$ cat src/rtl/fetch_pkg.sv
// fetch_pkg: state encoding and constants shared by the instruction-fetch stage
package fetch_pkg;
    typedef enum logic [1:0] {RUN = 2'd0, HALT = 2'd1, FAULT = 2'd2} state_t;
    localparam logic [31:0] NOP_INSTR = 32'h0000_0013;
    localparam logic [31:0] RESET_PC  = 32'h0000_0000;
    localparam logic [31:0] PC_STEP   = 32'd4;
endpackage

$ cat src/rtl/pc_next_sel.sv
// pc_next_sel: picks the next PC and raises halt/fault requests for the fetch stage
module pc_next_sel import fetch_pkg::*; #(
    parameter int NUM_OF_INST = 1024
) (
    input  logic [31:0] pc,
    input  state_t      state,
    input  logic        redirect_valid,
    input  logic [31:0] redirect_target,
    input  logic        empty,
    output logic [31:0] next_pc,
    output logic        load_en,
    output logic        halt_req,
    output logic        fault_req
);
    localparam logic [31:0] LIMIT = 32'(NUM_OF_INST * 4);
    logic active, step, oob;
    always_comb begin
        active    = state != FAULT;
        step      = state == RUN && !redirect_valid && empty;
        next_pc   = redirect_valid ? redirect_target : pc + PC_STEP;
        oob       = next_pc >= LIMIT;
        // a misaligned target wins over the range check
        fault_req = active && redirect_valid && redirect_target[1:0] != 2'b00;
        halt_req  = active && !fault_req && (redirect_valid || step) && oob;
        load_en   = active && !fault_req && (redirect_valid || step) && !oob;
    end
endmodule

$ cat src/rtl/fetch_unit.sv
// fetch_unit: owns the PC, fetches from inst_mem and holds one instruction for decode
module fetch_unit #(
    parameter logic [31:0] RESET_PC    = fetch_pkg::RESET_PC,
    parameter int          NUM_OF_INST = 1024,
    parameter logic [31:0] NOP_INSTR   = fetch_pkg::NOP_INSTR
) (
    input  logic        clk,
    input  logic        rst,
    output logic [31:0] pc_address,
    input  logic [31:0] instruction_in,
    input  logic        redirect_valid,
    input  logic [31:0] redirect_target,
    output logic        out_valid,
    input  logic        out_ready,
    output logic [31:0] out_pc,
    output logic [31:0] out_instruction,
    output logic        halted,
    output logic        fault,
    output logic [31:0] fetch_count
);
    import fetch_pkg::state_t, fetch_pkg::RUN, fetch_pkg::HALT, fetch_pkg::FAULT;

    state_t      state, state_next;
    logic [31:0] pc, next_pc;
    logic        empty, fetch, flush, load_en, halt_req, fault_req;

    assign pc_address = pc;
    assign empty      = !out_valid || out_ready;
    assign flush      = redirect_valid && state != FAULT;
    assign fetch      = state == RUN && !redirect_valid && empty;

    pc_next_sel #(.NUM_OF_INST(NUM_OF_INST)) u_sel (
        .pc              (pc),
        .state           (state),
        .redirect_valid  (redirect_valid),
        .redirect_target (redirect_target),
        .empty           (empty),
        .next_pc         (next_pc),
        .load_en         (load_en),
        .halt_req        (halt_req),
        .fault_req       (fault_req)
    );

    always_ff @(posedge clk)
        state <= rst ? RUN : state_next;

    always_comb
        state_next = fault_req ? FAULT : halt_req ? HALT : load_en ? RUN : state;

    always_comb begin
        halted = state == HALT;
        fault  = state == FAULT;
    end

    always_ff @(posedge clk) begin
        if (rst)
            pc <= RESET_PC;
        else if (load_en)
            pc <= next_pc;
    end

    // the register drains to NOP whenever nothing new is loaded into a free slot
    always_ff @(posedge clk) begin
        if (rst || flush || (!fetch && out_ready)) begin
            out_valid       <= 1'b0;
            out_pc          <= '0;
            out_instruction <= NOP_INSTR;
        end else if (fetch) begin
            out_valid       <= 1'b1;
            out_pc          <= pc;
            out_instruction <= instruction_in;
        end
    end

    always_ff @(posedge clk) begin
        if (rst)
            fetch_count <= '0;
        else if (out_valid && out_ready)
            fetch_count <= fetch_count + 32'd1;
    end
endmodule

$ cat config.mk
export PLATFORM = asap7
export DESIGN_NAME = fetch_unit
export DESIGN_NICKNAME = d
export VERILOG_FILES = /design/src/rtl/fetch_pkg.sv /design/src/rtl/pc_next_sel.sv /design/src/rtl/fetch_unit.sv
export SDC_FILE = /design/constraint.sdc
export NUM_CORES = 1
export LEC_CHECK = 0
export ABC_AREA = 1
export ABC_CLOCK_PERIOD_IN_PS = 650
export BUFFER_PORTS_ARGS = -buffer_cell BUFx2_ASAP7_75t_R
export CAP_MARGIN = 25
export CORE_MARGIN = 1
export CORE_UTILIZATION = 55
export CORNER = WC
export CTS_CLUSTER_DIAMETER = 40
export DETAILED_ROUTE_END_ITERATION = 16
export PLACE_DENSITY_LB_ADDON = 0.2
export SLEW_MARGIN = 40
export SYNTH_ARGS = -nofsm -noshare
export SYNTH_HDL_FRONTEND = slang
export SYNTH_SLANG_ARGS = --single-unit
$ cat constraint.sdc
# times in ps, capacitances in fF
create_clock -name clk -period 650 [get_ports clk]
set_input_delay 65 -clock clk [delete_from_list [all_inputs] [get_ports clk]]
set_output_delay 65 -clock clk [all_outputs]
set_load 1 [all_outputs]
**Yosys cells after proc, flatten, opt, wreduce, memory -nomap -nowiden**

Cells that the tools add are included.
Widths: inputs -> output; s select.

- Output and inout port bits: 131
- Input bits: 68
- Logic and storage cells: 41
- Register bits after elaboration: 131

- Reduce and logical (&&, ||, !) cells: 24
- Mux-type cells: 4
- Equal/unequal tests: 3
- Add/sub/neg operators: 2
- Order comparisons: 1

Operator list:

| operator | number |
|---|---|
| $add 32x1->32 const B | 1 |
| $add 32x3->32 const B | 1 |
| $ge 32x13->1 const B | 1 |
| $mux 32 | 1 |
| $logic_and 1x1->1 | 10 |
| $mux 2 | 3 |
| $logic_not 1->1 | 5 |
| $logic_or 1x1->1 | 4 |
| $reduce_bool 2->1 | 2 |
| $reduce_bool 3->1 | 1 |
| $eq 2x1->1 const B | 1 |
| $eq 2x2->1 const B | 1 |
| $logic_not 2->1 | 1 |
| $ne 2x2->1 const B | 1 |
| $reduce_or 2->1 | 1 |

**Longest topological paths before layout**

Gate-level depths: netlist of the first run.

- Depth after elaboration: 10
- Mapped depth: 16
- Depth with buffers taken out: 15

**By module**

Synthesis of the first run repeated with hierarchy kept, for this count alone.

- Cells, all modules: 1006
- Area, all modules: 119.366 um2

Modules (own cells, without submodules):

| module | sequential area each (um2) | instances | area each (um2) | cells each |
|---|---|---|---|---|
| fetch_unit | 38.200 | 1 | 92.816 | 721 |
| pc_next_sel | 0.000 | 1 | 26.550 | 285 |

**Least setup slack after synthesis of the first run**

No wires, ideal clock.

- Kind: register -> register
- From: reg pc[3], in the netlist pc_address[3]
- To: reg pc[9], in the netlist pc_address[9]
- Cell stages (with the launch flop): 16
- Library setup time: 29.8 ps
- Period minus slack after synthesis: 578.6 ps
- Path buffers: 1
- Required time: 620.2 ps
- Setup slack: 71.4 ps
- Arrival time: 548.8 ps
- Path through: DFFHQNx1 > NOR2x2 > NAND2x2 > NOR2x1 > NAND2x2 > INVx1 > NAND2x1 > AOI21x1 > AO21x1 > INVx1 > NAND2x1 > NOR2x1 > NAND2x2 > BUFx6f > AND2x2 > NOR2x2

- Word-level cells in the longest chain between the ends: 5

RTL lines:

| element | RTL line | source |
|---|---|---|
| start: declaration | fetch_unit.sv:24 | `logic [31:0] pc, next_pc;` |
| start signal: assignment | fetch_unit.sv:59 | `pc <= next_pc;` |
| $add 32x3->32 (*) | pc_next_sel.sv:20 | `next_pc = redirect_valid ? redirect_target : pc + PC_STEP;` |
| $mux 32 (*) | pc_next_sel.sv:20 |  |
| $ge 32x13->1 | pc_next_sel.sv:21 | `oob = next_pc >= LIMIT;` |
| $logic_not 1->1 | pc_next_sel.sv:25 | `load_en = active && !fault_req && (redirect_valid \|\| step) && !oob;` |
| $logic_and 1x1->1 | pc_next_sel.sv:25 |  |

Mark *: on every way between the ends. The rest lies on a longest branch, timed or not.
A chain may end at the register's enable or synchronous reset.

**Worst setup path in the final report of the first run**

- From: reg pc[7], in the netlist pc_address[7]
- To: reg pc[28], in the netlist pc_address[28]

The elaborated chain is that of the path after synthesis.

==> results.ini, run 1 <==
[sta]
timing.slew.headroom_pct=43.5
fin_crit_ps=626
final-setup-viol-count=0
totalNegativeSetupSlack_ps=0
rsz0062_at_grt=false
finalHoldViolCount=0
final_max_slew_viol_count=0
fmax_mhz=1600
finalClockSkew_ps=12.2
finalCritPeriodShare_pct=96.3
tightestPinTransition_ps=181

[route]
totalWireLength_um=2400
post-route-drc-count=0
drtPass1Iterations=4
vias=8347
viasPerCell=6.57
wl_per_cell_um=1.88
ant_nets=0
drtIter0Drc=130

[floorplan]
core_area_um2=186
start_util_pct=56.6
io_pins=199
die_h_um=15.8
dieArea_um2=250
die_x_um=15.8
rows=50

[clock_tree]
clkTransAtPathRegs_ps=23
numCtsBuffers=17
cts_buffer_depth=2
clkLatencyLatePin_ps=126
cts-root-buf=BUFx4
numClockSinks=131
post-cts-setup-buffers=0
htree_levels=4
cts_tree=built
cts-resized-gates=0

[logic_synthesis]
synth_comb_area_leader=simple AND/OR/NAND/NOR gates
seq_area_frac_synth_pct=36.3
ys_types=32
synth_fa_ha_area_share_pct=0
synth_fp_nets=971
avgSynthCellArea_um2=0.116
yosys.area_share.simple_pct=27.8
synth_compound_area_share_pct=24.9
syn-cell-area_um2=105
netlist_instances=903
yosysWarningCount=1
synthXorXnorAreaFrac_pct=0.915
synth-seq-cells=131

[final_layout]
most-common-layout-cells=BUFx2 (266), INVx1 (160), OA21x2 (138)
nNetsFinal=1226
syn_to_final_growth_pct=25.1
postLayoutCoreUtil_pct=70.7
final_common_cell=BUFx2
drive_above_1_share_pct=43.8
fillers=997
antenna_cells=0

[pwr]
leakagePower_nw=1800
ir_drop_mv=1.91
powerDensity_nw_per_um2=3520

[global_routing]
grt_pass1_wl_um=3690
grt_usage_pct=11.5
grt_pass1_vias=7773
grt_max_degree=62
grt-ovfl-total=0

[worst_setup_path]
required_ps=745
slowest_stage=DFFHQNx1
startpoint_type=flop
path_cells=NOR2x1, NAND2x2, NOR2x2, NAND2x2, INVx1, NAND2x1, AOI21x1, NAND2x1, NOR3x1, NAND2x1, NOR2x1, NAND2x2, BUFx6f, NAND2x2, NOR2x1
arrival_ps=721
cpPeakStageDelay_ps=105
endpoint_kind=flop
crit_type=reg -> reg
crit_path_frequent_cell=NAND2x2
crit_fanout=21

[run_status]
status=completed

[run]
drv_cap=0

[hold_path]
hold_class=in -> reg

[place]
gp_congestion=0.576
io_buffer_count=198
hpwl_um=1780

cells by family after synthesis:
family,count (synthesis)
AND/OR/NAND/NOR,314
flip-flops,131
XOR/XNOR,6
AO/OA/AOI/OAI,246
buffers and inverters,206
through the flow:
step	cell area (um^2)	cells	hold slack, ps	total power [W]	worst slack (ps)
global placement	120	1173	80.3	0.000259	40.6
detailed placement	121	1175	81.8	0.000261	38.3
global route	132	1271	0.0723	0.000473	0.426
finish	132	1271	6.26	0.000462	24.3
floorplan	105	903	77.2	0.000246	71.4
CTS	129	1242	0.395	0.000461	31.2
cell usage after synthesis, drive strengths merged:
cell / n / area, um^2
AND2: 31 / 2.71
AND5: 1 / 0.117
AO21: 24 / 2.10
NOR3: 6 / 0.962
OR2: 5 / 0.437
AND3: 44 / 3.85
OR5: 1 / 0.117
OR3: 2 / 0.175
NAND3: 5 / 0.802
AND4: 6 / 0.612
DFFHQN: 131 / 38.2
XOR2: 6 / 0.962
AO22: 3 / 0.394
AOI21: 35 / 4.08
BUF: 41 / 3.25
OA211: 5 / 0.583
AOI211: 2 / 0.350
NOR2: 124 / 11.1
OAI21: 37 / 4.32
AOI22: 1 / 0.146
OA21: 138 / 14.1
INV: 165 / 7.26
OR4: 2 / 0.204
OAI22: 1 / 0.146
NAND2: 87 / 8.19
power breakdown:
part	internal, W	leakage [nW]	total, W	switching (W)
clock network	0.000124	110	0.000202	0.0000779
logic	0.0000312	1350	0.0000633	0.0000308
registers	0.000196	336	0.000198	0.00000163
total	0.000350	1800	0.000462	0.000110
per-layer routing:
metal  vias up  wire (um)  GRT usage, %
M2        4346        884          26.0
M3         530       1120          22.3
M1        3361          -             -
M4         110        282          4.25
M5           0        105          3.62
M6           0          0             0
M7           -          0             0
sequential cells by signal, summed over array words and instances (netlist names):
name,count
pc_address,32
out_instruction,32
fetch_count,32
out_pc,32
state,2
out_valid,1
what timing repair did:
action,4_1_cts,5_1_grt
hold buffers,35,27
endpoints found under the hold margin,35,29
endpoints found under the setup margin,0,0
worst paths after layout:
kind	end	from	slack (ps)	cells after the start
worst max register to register	pc_address[28]	pc_address[7]	24	15
worst min-delay path	pc_address[8]	redirect_target[8]	6	4
worst min register to register	pc_address[31]	pc_address[31]	82	1
worst max-delay path	pc_address[28]	pc_address[7]	24	15
critical path: cells and delay by family, from the launching register on:
kind | cells | cell delay [ps]
buffers and inverters | 2 | 72
flip-flops | 1 | 105
AO/OA/AOI/OAI | 1 | 26
AND/OR/NAND/NOR | 12 | 381
final cells by class:
type                       instances  area [um^2]  area share [%]
inverter                         165         7.30            5.55
timing repair buffer             277         21.2            16.1
clock inverter                     8        0.714           0.543
sequential                       131         38.2            29.0
multi-input combinational        566         56.4            42.9
tap                              100         2.92            2.22
clock buffer                      24         4.77            3.63
Power figures use the tool's default switching activity.
==> run 2, diff against run 1 <==
--- a/config.mk
+++ b/config.mk
@@ -9,8 +9,10 @@
 export ABC_CLOCK_PERIOD_IN_PS = 650
 export BUFFER_PORTS_ARGS = -buffer_cell BUFx2_ASAP7_75t_R
 export CAP_MARGIN = 25
+export CELL_PAD_IN_SITES_DETAIL_PLACEMENT = 2
+export CELL_PAD_IN_SITES_GLOBAL_PLACEMENT = 2
 export CORE_MARGIN = 1
-export CORE_UTILIZATION = 55
+export CORE_UTILIZATION = 34
 export CORNER = WC
 export CTS_CLUSTER_DIAMETER = 40
 export DETAILED_ROUTE_END_ITERATION = 16
==> run 2 against run 1 <==
  * Worst setup slack gained 4.4 ps
  * Sequential power is essentially flat
  * Core utilization down 27 points
  * First-iteration DRC count decreased by 31%
  * Clock power is 9.9% higher
  * Critical path type unchanged
  * Largest cell class unchanged
==> results.ini, run 2 (same netlist as run 1, synthesis figures left out) <==
[place]
dp_cells=1208  ; +2.8%
gp_congestion=0.585  ; +1.6%
io_buffer_count=198  ; unchanged
place_area_um2=122  ; +1.1%
hpwl_um=2160  ; +21%

[pwr]
pwr-share-seq_pct=40.8  ; -1.9 points
switching_share_pct=24.9  ; +1.0 points
power_frac_comb_pct=13.3  ; -0.4 points
leakagePower_nw=1830  ; +1.6%
ir_drop_mv=1.40  ; -27%
power.switching_w=0.000120  ; +9.1%
p_int_w=0.000361  ; +3.1%
powerDensity_nw_per_um2=3610  ; +2.5%
p_clk_share_pct=45.8  ; +2.2 points

[final_layout]
nNetsFinal=1242  ; +1.3%
fillers=2047  ; +110%
postLayoutCoreUtil_pct=44.2  ; -27 points
drive_above_1_share_pct=44.7  ; +0.93 points
final_common_cell=BUFx2
final-instance-count-excl-fill=1315  ; +3.5%
fin_area_um2=134  ; +1.9%
regArea_um2=38.2  ; unchanged
multi_input_area_um2=56.5  ; +0.21%
most-common-layout-cells=BUFx2 (282), INVx1 (160), OA21x2 (138)
antenna_cells=0  ; unchanged
syn_to_final_growth_pct=27.5

[worst_setup_path]
arrival_ps=720  ; about the same
path_buf_inv=1  ; -1
crit_type=reg -> reg
crit_cells=14  ; -1
required_ps=749  ; +3 ps
critPathCapture=pc_address[9]
reg2regPathDepth=14  ; -1
r2r_start=pc_address[10]
r2r_setup_slack_ps=29  ; +4 ps
path_delay_family=simple AND/OR/NAND/NOR gates
crit_path_frequent_cell=NOR2x1
slowest_stage=DFFHQNx1
cpPeakStageDelay_ps=104  ; about the same
path_cells=NOR2x1, NAND2x2, NOR2x1, NAND2x2, OR2x2, NAND2x1, AOI21x1, NOR2x1, NAND3x1, NOR2x1, NAND2x2, BUFx2, OAI21x1, NOR2x2
rr_endpoint=pc_address[9]
startpoint_type=flop
endpoint_kind=flop
crit_start=pc_address[10]
crit_fanout=7  ; -67%

[route]
drtPass1Iterations=3  ; -1
ant_nets=0  ; unchanged
post-route-drc-count=0  ; unchanged
totalWireLength_um=2920  ; +22%
vias=8372  ; +0.30%
viasPerCell=6.37  ; -3.1%
drtIter0Drc=90  ; -31%
wl_per_cell_um=2.22  ; +18%

[sta]
fmax_mhz=1610  ; +0.72%
totalNegativeSetupSlack_ps=0  ; unchanged
tightestPinTransition_ps=174  ; -6.35 ps
final_max_slew_viol_count=0  ; unchanged
timing.slew.headroom_pct=45.5  ; +2.0 points
final-setup-viol-count=0  ; unchanged
finalCritPeriodShare_pct=95.6  ; -0.68 points
whs_ps=6.95  ; +0.693 ps
finalHoldViolCount=0  ; unchanged
finalClockSkew_ps=9.49  ; -2.74 ps
fin_crit_ps=621  ; -4.45 ps

[clock_tree]
cts_tree=built
htree_levels=4  ; unchanged
cts-root-buf=BUFx4
clkLatencyLatePin_ps=126  ; about the same
numCtsBuffers=17  ; unchanged
clkTransAtPathRegs_ps=25  ; +2 ps
cts_buffer_depth=2  ; unchanged
numClockSinks=131  ; unchanged

[global_routing]
grt_pass1_wl_um=4450  ; +21%
use_m4_pct=3.28  ; -0.97 points
grtUsagem3_pct=18.0  ; -4.3 points
grt_max_degree=69  ; +11%
top_usage_layer=M2
grt_usage_pct=9.18  ; -2.3 points
grt_pass1_vias=8455  ; +8.8%
grt-ovfl-total=0  ; unchanged
grt_util_m2_pct=20.9  ; -5.1 points

[floorplan]
core_area_um2=303  ; +63%
io_pins=199  ; unchanged
die_x_um=19.6  ; +24%
start_util_pct=34.7  ; -22 points
dieArea_um2=384  ; +53%
rows=64  ; +28%
die_h_um=19.6  ; +24%

[hold_path]
hold_class=in -> reg

[run_status]
status=completed

[run]
drv_cap=0  ; unchanged

[run 2: cell count changes in the layout (fill, tap and decap cells not counted), sizes merged]
| cell | change |
|---|---|
| BUF | +14 |
| CKINVDC | +1 |
| INV | +1 |
[run 2: power by group through the flow]
stage	clock (W)	combinational, W	sequential [W]
after floorplan	0	0.0000419	0.000204
after global placement	0	0.0000575	0.000204
after detailed placement	0	0.0000591	0.000204
after CTS	0.000225	0.0000638	0.000197
after global routing	0.000231	0.0000682	0.000197
final	0.000222	0.0000643	0.000197
[run 2: layer usage]
metal	part of all wire, %	wire length [um]
M7	0	0
M6	0	0
M5	3.9	114
M4	6.8	199
M3	46	1350
M2	43	1260
[run 2: final cells by class]
type | count | area share (%)
clock buffer | 22 | 3.70
inverter | 165 | 5.46
clock inverter | 10 | 0.892
sequential | 131 | 28.5
timing repair buffer | 293 | 16.5
tap | 128 | 2.78
multi-input combinational | 566 | 42.2
[run 2: timing repair]
item	CTS	global route
hold buffers	54	14
endpoints found under the setup margin	0	29
setup buffers	0	7
gates resized for setup	0	2
hold endpoints to repair	35	14
[run 2: metrics by stage]
| stage | setup slack (ps) | power [W] |
|---|---|---|
| CTS | 12.3 | 0.000486 |
| finish | 28.8 | 0.000483 |
| global route | -0.895 | 0.000497 |
| global placement | 20.6 | 0.000261 |
| detailed placement | 16.1 | 0.000263 |
| floorplan | 71.4 | 0.000246 |
[run 2: worst reg2reg max path, stage delays in order, from the launching register on]
cell and delay, ps:
DFFHQNx1 104, NOR2x1 57, NAND2x2 45, NOR2x1 40
NAND2x2 35, OR2x2 39, NAND2x1 19, AOI21x1 30
NOR2x1 30, NAND3x1 26, NOR2x1 29, NAND2x2 45
BUFx2 55, OAI21x1 24, NOR2x2 19
[run 2: worst min-delay path by stage]
stage | startpoint | endpoint | slack [ps] | cells after the start
after global routing | redirect_target[7] | pc_address[7] | 0.7 | 4
after floorplan | pc_address[31] | pc_address[31] | 77 | 1
after global placement | pc_address[31] | pc_address[31] | 80 | 1
after CTS | instruction_in[9] | out_instruction[9] | 0.3 | 3
after detailed placement | pc_address[31] | pc_address[31] | 80 | 1
final | redirect_target[7] | pc_address[7] | 7 | 4
==> run 3, diff against run 2 <==
==> constraint.sdc (replaced) <==
# times in ps, capacitances in fF
create_clock -name clk -period 650 [get_ports clk]
set_input_delay 32.5 -clock clk [delete_from_list [all_inputs] [get_ports clk]]
set_output_delay 32.5 -clock clk [all_outputs]
set_load 1 [all_outputs]
==> run 3 against run 2 <==
  * Via count rose by 4.4%
  * Worst setup slack got worse by 3.6 ps
  * Worst hold slack improved by 0.15 ps
  * Design area rose by 4.0%
  * Critical path depth did not move
  * Clock skew rose by 2.9 ps
  * Maximum frequency fell by 0.58%
  * Flip-flop and latch count did not move
  * Total power rose by 6.4%
  * Sequential power barely moved
  * Critical path type unchanged
  * Cell count rose by 4.4%
==> results.ini, run 3 (same netlist as run 1, synthesis figures left out) <==
[pwr]
fin_total_pwr_w=0.000514  ; +6.4%
leakagePower_nw=1950  ; +6.8%
powerDensity_nw_per_um2=3690  ; +2.3%
ir_drop_mv=1.57  ; +12%

[hold_path]
hold_class=in -> reg

[worst_setup_path]
endpoint_kind=flop
startpoint_type=flop
path_delay_family=simple AND/OR/NAND/NOR gates
crit_fanout=7  ; unchanged
cpPeakStageDelay_ps=108  ; +3 ps
path_cells=NOR2x1, NAND2x1, NOR2x1, NAND2x2, NOR2x1, OAI21x1, NAND2x1, NAND2x1, NOR2x1, INVx1, NOR2x1, NAND2x2, BUFx2, AND3x1
crit_type=reg -> reg
required_ps=749  ; about the same
path_buf_inv=2  ; +1
crit_path_frequent_cell=NOR2x1
arrival_ps=724  ; +4 ps
slowest_stage=DFFHQNx1

[sta]
totalNegativeSetupSlack_ps=0  ; unchanged
timing.slew.headroom_pct=51.6  ; +6.1 points
final_max_slew_viol_count=0  ; unchanged
final-setup-viol-count=0  ; unchanged
finalCritPeriodShare_pct=96.1  ; +0.56 points
fin_crit_ps=625  ; +3.62 ps
rsz0062_at_grt=false
tightestPinTransition_ps=155  ; -19.5 ps
finalHoldViolCount=0  ; unchanged
fmax_mhz=1600  ; -0.58%
whs_ps=7.10  ; +0.148 ps
fin_ws_ps=25.1  ; -3.62 ps
finalClockSkew_ps=12.4  ; +2.95 ps

[floorplan]
die_x_um=19.6  ; unchanged
dieArea_um2=384  ; unchanged
rows=64  ; unchanged
io_pins=199  ; unchanged
core_area_um2=303  ; unchanged
die_h_um=19.6  ; unchanged
start_util_pct=34.7  ; unchanged

[clock_tree]
numClockSinks=131  ; unchanged
cts_buffer_depth=2  ; unchanged
cts-root-buf=BUFx4
htree_levels=4  ; unchanged
clkTransAtPathRegs_ps=25  ; about the same
clkLatencyLatePin_ps=128  ; +2 ps
cts_tree=built
numCtsBuffers=17  ; unchanged

[place]
io_buffer_count=198  ; unchanged
pre_cts_ws_ps=29.4  ; +13.3 ps
hpwl_um=2220  ; +2.6%
gp_congestion=0.577  ; -1.4%
dp_cells=1212  ; +0.33%

[route]
drtIter0Drc=52  ; -42%
viasPerCell=6.37  ; about the same
totalWireLength_um=3040  ; +3.9%
drtPass1Iterations=4  ; +1
vias=8740  ; +4.4%
wl_per_cell_um=2.21  ; -0.52%
post-route-drc-count=0  ; unchanged
ant_nets=0  ; unchanged

[global_routing]
grt_usage_pct=9.63  ; +0.46 points
grt_pass1_wl_um=4660  ; +4.7%
grt-ovfl-total=0  ; unchanged
grt_max_degree=69  ; unchanged
grt_pass1_vias=8952  ; +5.9%

[run_status]
status=completed

[run]
drv_cap=0  ; unchanged

[final_layout]
nNetsFinal=1300  ; +4.7%
final-instance-count-excl-fill=1373  ; +4.4%
final_common_cell=BUFx2
antenna_cells=0  ; unchanged
syn_to_final_growth_pct=32.6
fillers=2153  ; +5.2%
drive_above_1_share_pct=47.4  ; +2.7 points
most-common-layout-cells=BUFx2 (338), INVx1 (160), OA21x2 (138)
multi_input_area_um2=56.6  ; +0.10%
regArea_um2=38.2  ; unchanged

run 3: cell count changes in the layout (fill, tap and decap cells not counted), moves of 2 or more:
| cell | change |
|---|---|
| INVx3 | -4 |
| BUFx2 | +56 |
| BUFx6f | +2 |
| BUFx24 | +2 |
run 3: worst reg2reg max path: cells and delay by family (launching register included):
kind,cells,stage delay (ps)
AOI/OAI and AO/OA,1,29
and+or+nand+nor,11,379
DFF,1,107
buffers and inverters,2,81
run 3: report_power, final:
part	leakage, nW	total [W]	switching (W)	internal (W)
clock network	140	0.000246	0.0000863	0.000159
logic	1470	0.0000707	0.0000333	0.0000359
registers	336	0.000197	0.00000165	0.000196
run 3: timing repair:
action | 4_1_cts | 5_1_grt
gates resized for setup | 0 | 3
setup buffers | 0 | 5
setup endpoints to repair | 0 | 6
hold buffers | 119 | 2
hold endpoints to repair | 54 | 2
run 3: worst paths after layout:
kind,cells past startpoint,slack (ps),end,start
setup reg to reg,14,25,pc_address[24],pc_address[10]
hold / removal,5,7,state[1],redirect_target[0]
setup / recovery,14,25,pc_address[24],pc_address[10]
hold reg to reg,1,82,pc_address[31],pc_address[31]
run 3: per-layer routing:
metal  vias to the layer above  wire length, um  global-route usage (%)
M7                           -                0                       0
M6                           0                0                       0
M5                           0              108                    2.71
M4                         116              196                    3.14
M3                         325             1440                    19.6
M2                        4790             1290                    21.4
M1                        3509                -                       -
run 3: layout make-up:
type | count | share of cell area, %
multi-input cells | 566 | 40.6
well taps | 128 | 2.68
clock buffers | 25 | 4.27
inverters | 165 | 5.25
repair buffers | 351 | 19.2
clock inverters | 7 | 0.554
flip-flops and latches | 131 | 27.4
run 3: stage by stage:
step	util, %	area [um^2]
2_1_floorplan	-	105
3_3_place_gp	40.2	122
3_5_place_dp	40.5	123
4_1_cts	45.5	138
5_1_grt	46.0	139
6_report	46.0	139
